===== src/rtl/glitc_atten_loader.sv =====
// Serial loader for step attenuators: a register file of per-channel settings
// shifted out over a shared data/clock pair with a per-channel latch enable.
module glitc_atten_loader #(
    parameter int unsigned    NCH      = 6,
    parameter int unsigned    NBITS    = 6,
    parameter int unsigned    CLKDIV   = 4,
    parameter logic [NCH-1:0] INV_MASK = {NCH{1'b1}},
    parameter logic [NCH-1:0] REV_MASK = NCH'((32'd1 << NCH) - (32'd1 << (NCH / 2)))
) (
    input  logic             user_clk_i,
    input  logic             user_rst_n_i,
    input  logic             user_sel_i,
    input  logic             user_wr_i,
    input  logic [3:0]       user_addr_i,
    input  logic [31:0]      user_dat_i,
    output logic [31:0]      user_dat_o,
    output logic             att_d_o,
    output logic             att_clk_o,
    output logic [NCH-1:0]   att_le_o,
    output logic             busy_o
);

    localparam int unsigned CHW = (NCH > 1) ? $clog2(NCH) : 1;
    localparam int unsigned BW  = (NBITS > 1) ? $clog2(NBITS) : 1;
    localparam int unsigned CW  = (CLKDIV > 1) ? $clog2(CLKDIV) : 1;

    localparam logic [CW-1:0] CntLast  = CW'(CLKDIV - 1);
    localparam logic [BW-1:0] BitLast  = BW'(NBITS - 1);
    localparam logic [3:0]    NchAddr  = 4'(NCH);
    localparam logic [3:0]    CtrlAddr = 4'hF;

    typedef enum logic [2:0] {
        StIdle,
        StShiftLo,
        StShiftHi,
        StLatch,
        StGap
    } state_e;

    state_e             state_q, state_d;
    logic [CW-1:0]      cnt_q, cnt_d;
    logic [BW-1:0]      bit_q, bit_d;
    logic [CHW-1:0]     ch_q, ch_d;
    logic [NBITS-1:0]   word_q, word_d;
    logic [NBITS-1:0]   setting_q [NCH];
    logic [NBITS-1:0]   setting_d [NCH];
    logic [NCH-1:0]     pending_q, pending_d;
    logic               pause_q, pause_d;

    logic               wr_ch, wr_ctl;
    logic [CHW-1:0]     addr_ch;
    logic [CHW-1:0]     pick_ch;
    logic [NBITS-1:0]   pick_raw, pick_word;
    logic               clr_pick;
    logic               cnt_done;

    assign wr_ch   = user_sel_i & user_wr_i & (user_addr_i < NchAddr);
    assign wr_ctl  = user_sel_i & user_wr_i & (user_addr_i == CtrlAddr);
    assign addr_ch = user_addr_i[CHW-1:0];

    // Descending scan so the lowest-index pending channel is the one left standing.
    always_comb begin
        pick_ch = '0;
        for (int i = int'(NCH) - 1; i >= 0; i--) begin
            if (pending_q[i]) begin
                pick_ch = CHW'(i);
            end
        end
    end

    always_comb begin
        pick_raw  = setting_q[pick_ch];
        pick_word = pick_raw;
        if (REV_MASK[pick_ch]) begin
            for (int i = 0; i < int'(NBITS); i++) begin
                pick_word[i] = pick_raw[int'(NBITS) - 1 - i];
            end
        end
        if (INV_MASK[pick_ch]) begin
            pick_word = ~pick_word;
        end
    end

    always_comb begin
        state_d  = state_q;
        cnt_d    = cnt_q;
        bit_d    = bit_q;
        ch_d     = ch_q;
        word_d   = word_q;
        clr_pick = 1'b0;
        cnt_done = (cnt_q == CntLast);
        unique case (state_q)
            StIdle: begin
                if ((|pending_q) && !pause_q) begin
                    state_d  = StShiftLo;
                    cnt_d    = '0;
                    bit_d    = BitLast;
                    ch_d     = pick_ch;
                    word_d   = pick_word;
                    clr_pick = 1'b1;
                end
            end
            StShiftLo: begin
                if (cnt_done) begin
                    cnt_d   = '0;
                    state_d = StShiftHi;
                end else begin
                    cnt_d = cnt_q + 1'b1;
                end
            end
            StShiftHi: begin
                if (cnt_done) begin
                    cnt_d = '0;
                    if (bit_q == '0) begin
                        state_d = StLatch;
                    end else begin
                        bit_d   = bit_q - 1'b1;
                        state_d = StShiftLo;
                    end
                end else begin
                    cnt_d = cnt_q + 1'b1;
                end
            end
            StLatch: begin
                if (cnt_done) begin
                    cnt_d   = '0;
                    state_d = StGap;
                end else begin
                    cnt_d = cnt_q + 1'b1;
                end
            end
            StGap: begin
                if (cnt_done) begin
                    cnt_d   = '0;
                    state_d = StIdle;
                end else begin
                    cnt_d = cnt_q + 1'b1;
                end
            end
            default: state_d = StIdle;
        endcase
    end

    // User writes and force-reload are applied after the clear so they win a collision.
    always_comb begin
        setting_d = setting_q;
        pending_d = pending_q;
        pause_d   = pause_q;
        if (clr_pick) begin
            pending_d[pick_ch] = 1'b0;
        end
        if (wr_ch) begin
            setting_d[addr_ch] = user_dat_i[NBITS-1:0];
            pending_d[addr_ch] = 1'b1;
        end
        if (wr_ctl) begin
            pause_d = user_dat_i[30];
            if (user_dat_i[0]) begin
                pending_d = '1;
            end
        end
    end

    always_ff @(posedge user_clk_i or negedge user_rst_n_i) begin
        if (!user_rst_n_i) begin
            state_q   <= StIdle;
            cnt_q     <= '0;
            bit_q     <= '0;
            ch_q      <= '0;
            word_q    <= '0;
            setting_q <= '{default: '0};
            pending_q <= '0;
            pause_q   <= 1'b0;
        end else begin
            state_q   <= state_d;
            cnt_q     <= cnt_d;
            bit_q     <= bit_d;
            ch_q      <= ch_d;
            word_q    <= word_d;
            setting_q <= setting_d;
            pending_q <= pending_d;
            pause_q   <= pause_d;
        end
    end

    // Outputs decode straight from state so reset clears them without waiting for a clock.
    always_comb begin
        busy_o    = (state_q != StIdle);
        att_clk_o = (state_q == StShiftHi);
        att_d_o   = ((state_q == StShiftLo) || (state_q == StShiftHi)) && word_q[bit_q];
        att_le_o  = (state_q == StLatch) ? (NCH'(1) << ch_q) : '0;
    end

    always_comb begin
        user_dat_o = '0;
        if (user_addr_i < NchAddr) begin
            user_dat_o[NBITS-1:0] = setting_q[addr_ch];
        end else if (user_addr_i == CtrlAddr) begin
            user_dat_o[31]      = |pending_q;
            user_dat_o[30]      = pause_q;
            user_dat_o[16]      = busy_o;
            user_dat_o[NCH-1:0] = pending_q;
        end
    end

endmodule


===== config.mk =====
export PLATFORM = ihp-sg13g2
export DESIGN_NAME = glitc_atten_loader
export DESIGN_NICKNAME = d
export VERILOG_FILES = /design/src/rtl/glitc_atten_loader.sv
export SDC_FILE = /design/constraint.sdc
export NUM_CORES = 1
export LEC_CHECK = 0
export ABC_CLOCK_PERIOD_IN_PS = 2250
export BUFFER_PORTS_ARGS = -buffer_cell sg13g2_buf_2
export CORE_UTILIZATION = 25
export DETAILED_ROUTE_END_ITERATION = 16
export HOLD_SLACK_MARGIN = 0.05
export SETUP_SLACK_MARGIN = 0.5
export SLEW_MARGIN = 20
export SYNTH_ARGS = -nofsm -noshare
export SYNTH_HDL_FRONTEND = slang
export SYNTH_SLANG_ARGS = --single-unit

===== constraint.sdc =====
create_clock -name user_clk_i -period 2.25 [get_ports user_clk_i]
set_input_delay 0.1125 -clock user_clk_i [delete_from_list [all_inputs] [get_ports user_clk_i]]
set_output_delay 0.1125 -clock user_clk_i [all_outputs]
set_load 0.005 [all_outputs]

==> flow_summary.ini, run 1 <==
[global_routing]
grt_pass1_wl_um = 23100
antenna_found_initial = 0
grt-ovfl-total = 0
grt_max_degree = 17
grt_pass1_vias = 3343
grt_usage = 0.0518

[timing]
slew_viol_final = 0
hold_violations = 0
rsz0062_at_grt = no
fin_tns_setup_ps = 0
clock_skew_ps = 3.81
max_clock_freq_mhz = 628
fin_crit_sh = 0.707
tightestPinTransition_ps = 617
max_slew_margin = 0.754
min_period_ps = 1590
setup_viol = 0
drv_fanout = 1

[place]
post-dp-hpwl_um = 11600
portBuffers = 32
place_area_um2 = 6940
gp_congestion = 0.489

[outcome]
violations = fanout limit
status = finished, violations left

[drt]
drt_iter0_drc = 205
routed-wl-metal3_um = 7110
viasPerCell = 6.63
wirelength_um = 14900
vias = 3178
routedWlPerCell_um = 31.1
drtPass1Iterations = 4
drc_errors = 0
wl_metal4_um = 445
ant_nets = 0
metal2_length_um = 7320

[floorplanning]
die_h_um = 200
tapCellCount = 0
die_w_um = 200
pin_count = 81
coreArea_um2 = 26800
dieArea_um2 = 40000
core.rowCount = 43
start_util = 0.254

[worst_hold_path]
worstHoldPathType = in -> async

[logic_synthesis]
synthCells = 432
ys_seq_area_frac = 0.432
avgSynthCellArea_um2 = 15.8
ys_warn_count = 1
synth.distinct_cells = 35
synth_area_um2 = 6810
synth-seq-cells = 60

[setup_path]
ff2ff_setup_slack_ps = 660
critPathBufInv = 1
worstPathRequired_ps = 2420
crit_chain = nand2b_2 -> a221oi_1 -> buf_1 -> nand2b_1 -> a22oi_1 -> o21ai_1
critPathArrivalTime_ps = 1760
critical-path-top-delay-family = compound AO/OA/AOI/OAI gates
critPathMaxFanout = 8
critPathKind = reg -> reg
worst_path_max_delay_cell = a221oi_1
crit_path_max_incr_delay_ps = 530
cp-end-kind = flop
critPathLaunchType = flop

[pwr]
powerDensity_nw_per_um2 = 625
p_leak_nw = 1230
finalPower_mw = 4.87
peakVddDrop_uv = 7230

[clocking]
htreeDepth = 4
cts-root-buf = buf_8
clk_latency_ps = 300
ctsResizeCount = 0
clk_path_buf_depth = 2
clock-sinks = 60
clk_pin_slew_ps = 30
numCtsBuffers = 17
cts_tree = done

[layout]
area_growth_pct = 14.5
final_nets = 517
drive_gt1_frac = 0.117
final_cell_area_um2 = 7790
post-route-util = 0.291
diodes = 0

[flow_run]
drv_cap = 0
[through the flow]
stage,std cells,hold slack [ps],worst slack (ps)
floorplan,454,208,1160
global placement,453,300,678
detailed placement,453,310,675
CTS,479,54.7,659
global route,479,57.3,521
finish,479,60.8,659
[logic make-up (layout without fill, tap and decap cells)]
family	count (synthesis)	after routing	synth area share
buffers and inverters	83	108	0.0941
XOR/XNOR	2	2	0.00426
AND/OR/NAND/NOR	145	145	0.192
flip-flops	60	60	0.432
multiplexers	50	50	0.136
AO/OA/AOI/OAI	91	91	0.140
other	1	23	0.00107
[per-layer routing]
metal,GRT usage,vias up,part of all wire
Metal1,-,1597,-
Metal2,0.117,1488,0.49
Metal3,0.0898,93,0.48
Metal4,0.00277,0,0.030
Metal5,0,-,0
[synth_stat cells]
library cell,n,area share
nand4_1,1,0.0016
a22oi_1,13,0.021
or2_1,2,0.0027
and2_1,10,0.013
buf_2,14,0.019
mux4_1,1,0.0056
nand2b_2,1,0.0021
buf_4,5,0.011
nor2_2,2,0.0032
nor2b_1,15,0.020
nor4_2,1,0.0032
a21o_1,4,0.0075
nor2b_2,1,0.0019
tielo,1,0.0011
a21oi_1,24,0.032
o21ai_1,33,0.044
nor4_1,5,0.0080
or4_1,1,0.0021
mux2_1,49,0.13
and4_1,1,0.0021
dfrbpq_1,60,0.43
inv_1,22,0.018
nand3b_1,6,0.011
or3_1,3,0.0056
nand2_2,2,0.0032
nor2_1,22,0.023
nand2b_1,14,0.019
buf_8,1,0.0035
nand2_1,34,0.036
and3_1,3,0.0056
buf_1,41,0.044
nor3_1,8,0.011
nand3_1,13,0.017
xnor2_1,2,0.0043
a221oi_1,17,0.036
[path summary, 6_finish.rpt]
kind | start | cells past startpoint | to
setup / recovery | pending_q[4] | 6 | word_q[5]
hold / removal | user_rst_n_i | 1 | setting_q[3]
setup reg to reg | pending_q[4] | 6 | word_q[5]
hold reg to reg | state_q[2] | 1 | state_q[1]
max in group asynchronous | user_rst_n_i | 3 | state_q[1]
min in group user_clk_i | user_dat_i[0] | 2 | setting_q[18]
[sequential cells by signal, indices dropped and copies added (netlist names)]
signal,count
pending_q,6
cnt_q,2
ch_q,3
bit_q,3
word_q,6
setting_q,36
state_q,3
pause_q,1
[worst reg2reg max path, stage delays in order (launching register included)]
cell and delay, ps:
dfrbpq_1 230, nand2b_2 190, a221oi_1 530, buf_1 270, nand2b_1 110, a22oi_1 60, o21ai_1 80
[cell type report]
class | count | area, µm²
fill | 1788 | 19000
multi-input combinational | 288 | 3220
sequential | 60 | 2940
clock buffer | 17 | 749
timing repair buffer | 65 | 575
tie | 23 | 167
inverter | 22 | 120
clock inverter | 4 | 21.8
[cell usage in the layout (no fill, tap or decap), types with 2 or more instances in the layout]
cell	netlist	layout
a221oi_1	17	17
nor2b_1	15	15
dlygate4sd3_1	0	5
nand2_2	2	2
inv_1	22	26
and2_1	10	10
xnor2_1	2	2
buf_16	0	16
nor2_1	22	22
nor4_1	5	5
tielo	1	23
a22oi_1	13	13
mux2_1	49	49
nor3_1	8	8
or2_1	2	2
nand3_1	13	13
nand2b_1	14	14
nand2_1	34	34
dfrbpq_1	60	60
o21ai_1	33	33
buf_2	14	32
a21o_1	4	4
nor2_2	2	2
or3_1	3	3
a21oi_1	24	24
buf_1	41	28
and3_1	3	3
nand3b_1	6	6
[report_power, final]
part,total (mW),internal [mW],switching [mW]
Sequential,2.06,1.85,0.209
Combinational,1.34,0.599,0.745
Clock,1.47,1.07,0.405
Total,4.87,3.51,1.36
[timing repair]
action / 4_1_cts / 5_1_grt
hold endpoints to repair: 13 / 0
hold buffers: 5 / 0
setup buffers: 0 / 0
No activity file was read; power rests on OpenSTA's default activity.
==> run 2: changes to the inputs <==
--- a/config.mk
+++ b/config.mk
@@ -5,7 +5,7 @@
 export SDC_FILE = /design/constraint.sdc
 export NUM_CORES = 1
 export LEC_CHECK = 0
-export ABC_CLOCK_PERIOD_IN_PS = 2250
+export ABC_CLOCK_PERIOD_IN_PS = 1500
 export BUFFER_PORTS_ARGS = -buffer_cell sg13g2_buf_2
 export CORE_UTILIZATION = 25
 export DETAILED_ROUTE_END_ITERATION = 16
==> constraint.sdc (replaced) <==
create_clock -name user_clk_i -period 1.5 [get_ports user_clk_i]
set_input_delay 0.075 -clock user_clk_i [delete_from_list [all_inputs] [get_ports user_clk_i]]
set_output_delay 0.075 -clock user_clk_i [all_outputs]
set_load 0.005 [all_outputs]
==> flow_summary.ini, run 2 (synthesis gave the netlist of run 1 again) <==
[drt]
drtPass1Iterations = 4
vias = 3537
drc_errors = 0
routedWlPerCell_um = 28.7
wl_metal4_um = 663
highest_layer = Metal4
viasPerCell = 6.40
routed-wl-metal3_um = 7670
wirelength_um = 15900
drt_iter0_drc = 178
ant_nets = 0
metal2_length_um = 7540

[layout]
final_common_cell = buf_1
top_register = setting_q
post-route-util = 0.330
drive_gt1_frac = 0.255
reg.largest.list = setting_q (36), pending_q (6), word_q (6)
final_nets = 591
area_growth_pct = 29.6
layout_common_cells = 68 x buf_1, 49 x mux2_1, 48 x buf_2
fin_cells = 553
final_cell_area_um2 = 8820
largest_reg_flops = 36
diodes = 0

[clocking]
htreeDepth = 4
cts_tree = done
clk_latency_ps = 300
clk_path_buf_depth = 2
numCtsBuffers = 17
clock-sinks = 60
cts-root-buf = buf_8
clk_pin_slew_ps = 30

[setup_path]
worstPathRequired_ps = 1650
ff2ff_setup_slack_ps = 360
critPathArrivalTime_ps = 1290
r2r-start = pending_q[0]
cp-end-kind = flop
critPathLaunchType = flop
r2r_end = word_q[2]
r2r_cells = 6
critPathMaxFanout = 7
critPathKind = reg -> reg

[floorplanning]
start_util = 0.254
die_h_um = 200
tapCellCount = 0
coreArea_um2 = 26800
die_w_um = 200
pin_count = 81
core.rowCount = 43
dieArea_um2 = 40000

[timing]
fin_tns_setup_ps = 0
tightestPinTransition_ps = 277
max_slew_margin = 0.889
max_clock_freq_mhz = 878
fin_crit_sh = 0.759
fin_ws_ps = 362
setup_viol = 0
min_period_ps = 1140
hold_violations = 0
hold_ws_ps = 197
slew_viol_final = 0
clock_skew_ps = 13.2
rsz0062_at_grt = yes
drv_fanout = 1

[place]
post-dp-hpwl_um = 11300
gp_congestion = 0.518
portBuffers = 32
place_area_um2 = 7070
pre_cts_ws_ps = 173
dp_cells = 465

[global_routing]
grt-ovfl-total = 0
grt_usage = 0.0521
grt_pass1_vias = 3626
antenna_found_initial = 0
grt_pass1_wl_um = 23600
grt_max_degree = 17

[pwr]
clkPwrFrac = 0.269
power.net_switching_mw = 2.34
p_leak_nw = 1180
p_int_mw = 5.87
powerDensity_nw_per_um2 = 931
swShare = 0.285
finalPower_mw = 8.21
peakVddDrop_uv = 13100
seqPwrFrac = 0.377
power_frac_comb = 0.353

[worst_hold_path]
worstHoldStart = user_addr_i[1]
worstHoldPathType = in -> reg
min_to = pending_q[5]
min_path_cells = 4

[outcome]
status = finished, violations left
violations = fanout limit

[flow_run]
drv_cap = 0
-- run 2: changes by cell type in the layout (fill, tap and decap cells not counted), moves of 11 or more --
cell      delta
buf_8       +12
a21oi_1     -11
a21oi_2     +11
buf_2       +16
buf_1       +40
dfrbpq_1    -22
dfrbpq_2    +22
-- run 2: worst max path at each step --
stage	startpoint	endpoint	slack, ps	depth (start not counted)
after global routing	setting_q[24]	user_dat_o[0]	300	6
after detailed placement	state_q[2]	word_q[2]	170	5
after global placement	state_q[2]	word_q[3]	230	5
final	pending_q[0]	word_q[2]	360	6
after floorplan	state_q[0]	word_q[0]	420	8
after CTS	pending_q[2]	word_q[0]	370	6
-- run 2: timing repair --
item | in CTS | in global routing
pin swaps | 38 | 21
hold endpoints to repair | 38 | 0
resized for setup | 61 | 20
hold buffers | 8 | 0
setup buffers | 45 | 14
setup endpoints to repair | 35 | 39
-- run 2: layout make-up --
type,instances,area (µm²)
tie cells,23,167
clock buffers,17,749
flip-flops and latches,60,2980
multi-input cells,288,3400
repair buffers,139,1390
fillers,1741,17900
inverters,22,123
clock inverters,4,21.8
-- run 2: layer usage --
metal | track usage | up-vias
Metal5 | 0 | -
Metal2 | 0.117 | 1673
Metal1 | - | 1740
Metal3 | 0.0924 | 124
Metal4 | 0.000775 | 0
-- run 2: power groups by stage --
| stage | logic [mW] | registers, mW | clock network (mW) |
|---|---|---|---|
| after floorplan | 1.80 | 2.93 | 0 |
| after global routing | 3.14 | 3.14 | 2.30 |
| after detailed placement | 2.04 | 3.09 | 0 |
| after CTS | 2.66 | 3.09 | 2.24 |
| after global placement | 2.00 | 3.08 | 0 |
| final | 2.90 | 3.10 | 2.21 |
-- run 2: worst max-delay path, cell delays in order, from the launching register on --
cell and delay [ps]:
dfrbpq_2 230, or2_1 110, buf_1 160, a21oi_1 80, a221oi_1 150, nand3_1 120, a221oi_1 150
==> run 3: changes to the inputs <==
--- a/config.mk
+++ b/config.mk
@@ -5,7 +5,7 @@
 export SDC_FILE = /design/constraint.sdc
 export NUM_CORES = 1
 export LEC_CHECK = 0
-export ABC_CLOCK_PERIOD_IN_PS = 1500
+export ABC_CLOCK_PERIOD_IN_PS = 1000
 export BUFFER_PORTS_ARGS = -buffer_cell sg13g2_buf_2
 export CORE_UTILIZATION = 25
 export DETAILED_ROUTE_END_ITERATION = 16
==> constraint.sdc (replaced) <==
create_clock -name user_clk_i -period 1 [get_ports user_clk_i]
set_input_delay 0.05 -clock user_clk_i [delete_from_list [all_inputs] [get_ports user_clk_i]]
set_output_delay 0.05 -clock user_clk_i [all_outputs]
set_load 0.005 [all_outputs]
==> flow_summary.ini, run 3 (synthesis gave the netlist of run 1 again) <==
[layout]
reg.largest.list = setting_q (36), pending_q (6), word_q (6)
top_register = setting_q
layout_common_cells = 96 x buf_1, 67 x buf_2, 49 x mux2_1
n_fill_cell = 1625
area_growth_pct = 50.9
final_common_cell = buf_1
final_cell_area_um2 = 10300
fin_cells = 638
diodes = 0
drive_gt1_frac = 0.357
largest_reg_flops = 36
final_nets = 666

[global_routing]
grt_busiest_layer = Metal2
grt-ovfl-total = 0
metal4_usage = 0.00166
antenna_found_initial = 0
grt_use_metal3 = 0.0938
grt_max_degree = 17
grt_usage = 0.0589
grt_pass1_wl_um = 26800
grt_pass1_vias = 3877
use_metal2 = 0.145

[pwr]
p_int_mw = 9.54
powerDensity_nw_per_um2 = 1300
swShare = 0.287
peakVddDrop_uv = 57600
power.net_switching_mw = 3.83
p_leak_nw = 1130
seqPwrFrac = 0.347
power_frac_comb = 0.390
clkPwrFrac = 0.262

[place]
place_area_um2 = 7780
portBuffers = 32
gp_congestion = 0.505
dp_cells = 526
pre_cts_ws_ps = -172
post-dp-hpwl_um = 12300

[drt]
wirelength_um = 18000
routedWlPerCell_um = 28.2
viasPerCell = 6.03
drc_errors = 0
drt_iter0_drc = 315
ant_nets = 0
drtPass1Iterations = 4
vias = 3847

[timing]
tightestPinTransition_ps = 226
drv_fanout = 1
fin_ws_ps = -207
clock_skew_ps = 5.91
setup_viol = 36
rsz0062_at_grt = yes
hold_ws_ps = 20.5
hold_violations = 0
min_period_ps = 1210
fin_crit_sh = 1.21
max_clock_freq_mhz = 828
fin_tns_setup_ps = -4310
max_slew_margin = 0.910
slew_viol_final = 0

[floorplanning]
pin_count = 81
start_util = 0.254
die_w_um = 200
die_h_um = 200
dieArea_um2 = 40000
core.rowCount = 43
coreArea_um2 = 26800
tapCellCount = 0

[worst_hold_path]
worstHoldPathType = in -> reg
min_path_cells = 2
worstHoldStart = user_dat_i[0]
min_to = setting_q[30]

[setup_path]
critPathMaxFanout = 2
r2r_end = cnt_q[1]
r2r-start = state_q[1]
worstPathRequired_ps = 950
critPathKind = reg -> out
critPathLaunchType = flop
r2r_cells = 12
ff2ff_setup_slack_ps = -200
cp-end-kind = output pin
critPathArrivalTime_ps = 1160

[outcome]
status = finished, violations left
violations = fanout limit, setup timing

[clocking]
clk_latency_ps = 290
numCtsBuffers = 17
clk_pin_slew_ps = 30
clk_path_buf_depth = 2
htreeDepth = 4
clock-sinks = 60
cts-root-buf = buf_8
cts_tree = done

[flow_run]
drv_cap = 0
run 3: cell count changes in the layout (fill, tap and decap cells not counted), moves of 6 or more:
cell	change
inv_2	+6
nor2_2	+6
nand2_2	+6
buf_2	+19
inv_1	-6
buf_16	+6
nor2_1	-6
nand2_1	-6
buf_1	+28
buf_8	+26
run 3: layer usage:
metal / vias up / share of wire / wire length (µm)
Metal1: 1915 / - / -
Metal2: 1776 / 0.52 / 9410
Metal3: 152 / 0.43 / 7730
Metal4: 4 / 0.046 / 837
Metal5: - / 0.0017 / 31
run 3: power groups by stage:
stage	registers, mW	logic (mW)	clock network [mW]
2_1_floorplan	4.40	2.82	0
3_3_place_gp	4.56	3.58	0
3_5_place_dp	4.59	3.67	0
4_1_cts	4.61	4.71	3.52
5_1_grt	4.70	5.63	3.66
6_report	4.64	5.22	3.51
run 3: worst max path at each step:
stage,from,end,slack [ps],depth (start not counted)
floorplan,state_q[0],word_q[0],-80,8
global placement,pending_q[1],word_q[4],-170,6
detailed placement,pending_q[1],word_q[2],-170,7
CTS,state_q[1],att_le_o[4],-160,6
global route,state_q[1],att_le_o[4],-290,6
finish,state_q[1],att_le_o[4],-210,6
run 3: stage by stage:
stage	util	total power, mW
after floorplan	-	7.22
after global placement	0.291	8.15
after detailed placement	0.291	8.26
after CTS	0.364	12.8
after global routing	0.384	14.0
final	0.384	13.4
run 3: area by class of cell:
type,count,area (µm²),area share
Inverter,22,134,0.0131
Sequential cell,60,2980,0.290
Clock inverter,4,21.8,0.00212
Clock buffer,27,822,0.0800
Timing Repair Buffer,214,2670,0.259
Multi-Input combinational cell,288,3480,0.339
Tie cell,23,167,0.0162
run 3: worst max-delay path: stages (launching register included):
cell and delay, ps:
dfrbpq_2 200, buf_8 70, nor2b_2 110, buf_2 100, nand3_1 160, nor3_2 120, buf_2 110
run 3: timing repair:
item,4_1_cts,5_1_grt
pin swaps,51,34
setup buffers,43,28
resized for setup,126,41
endpoints found under the hold margin,42,11
setup endpoints to repair,76,76
hold buffers,7,3
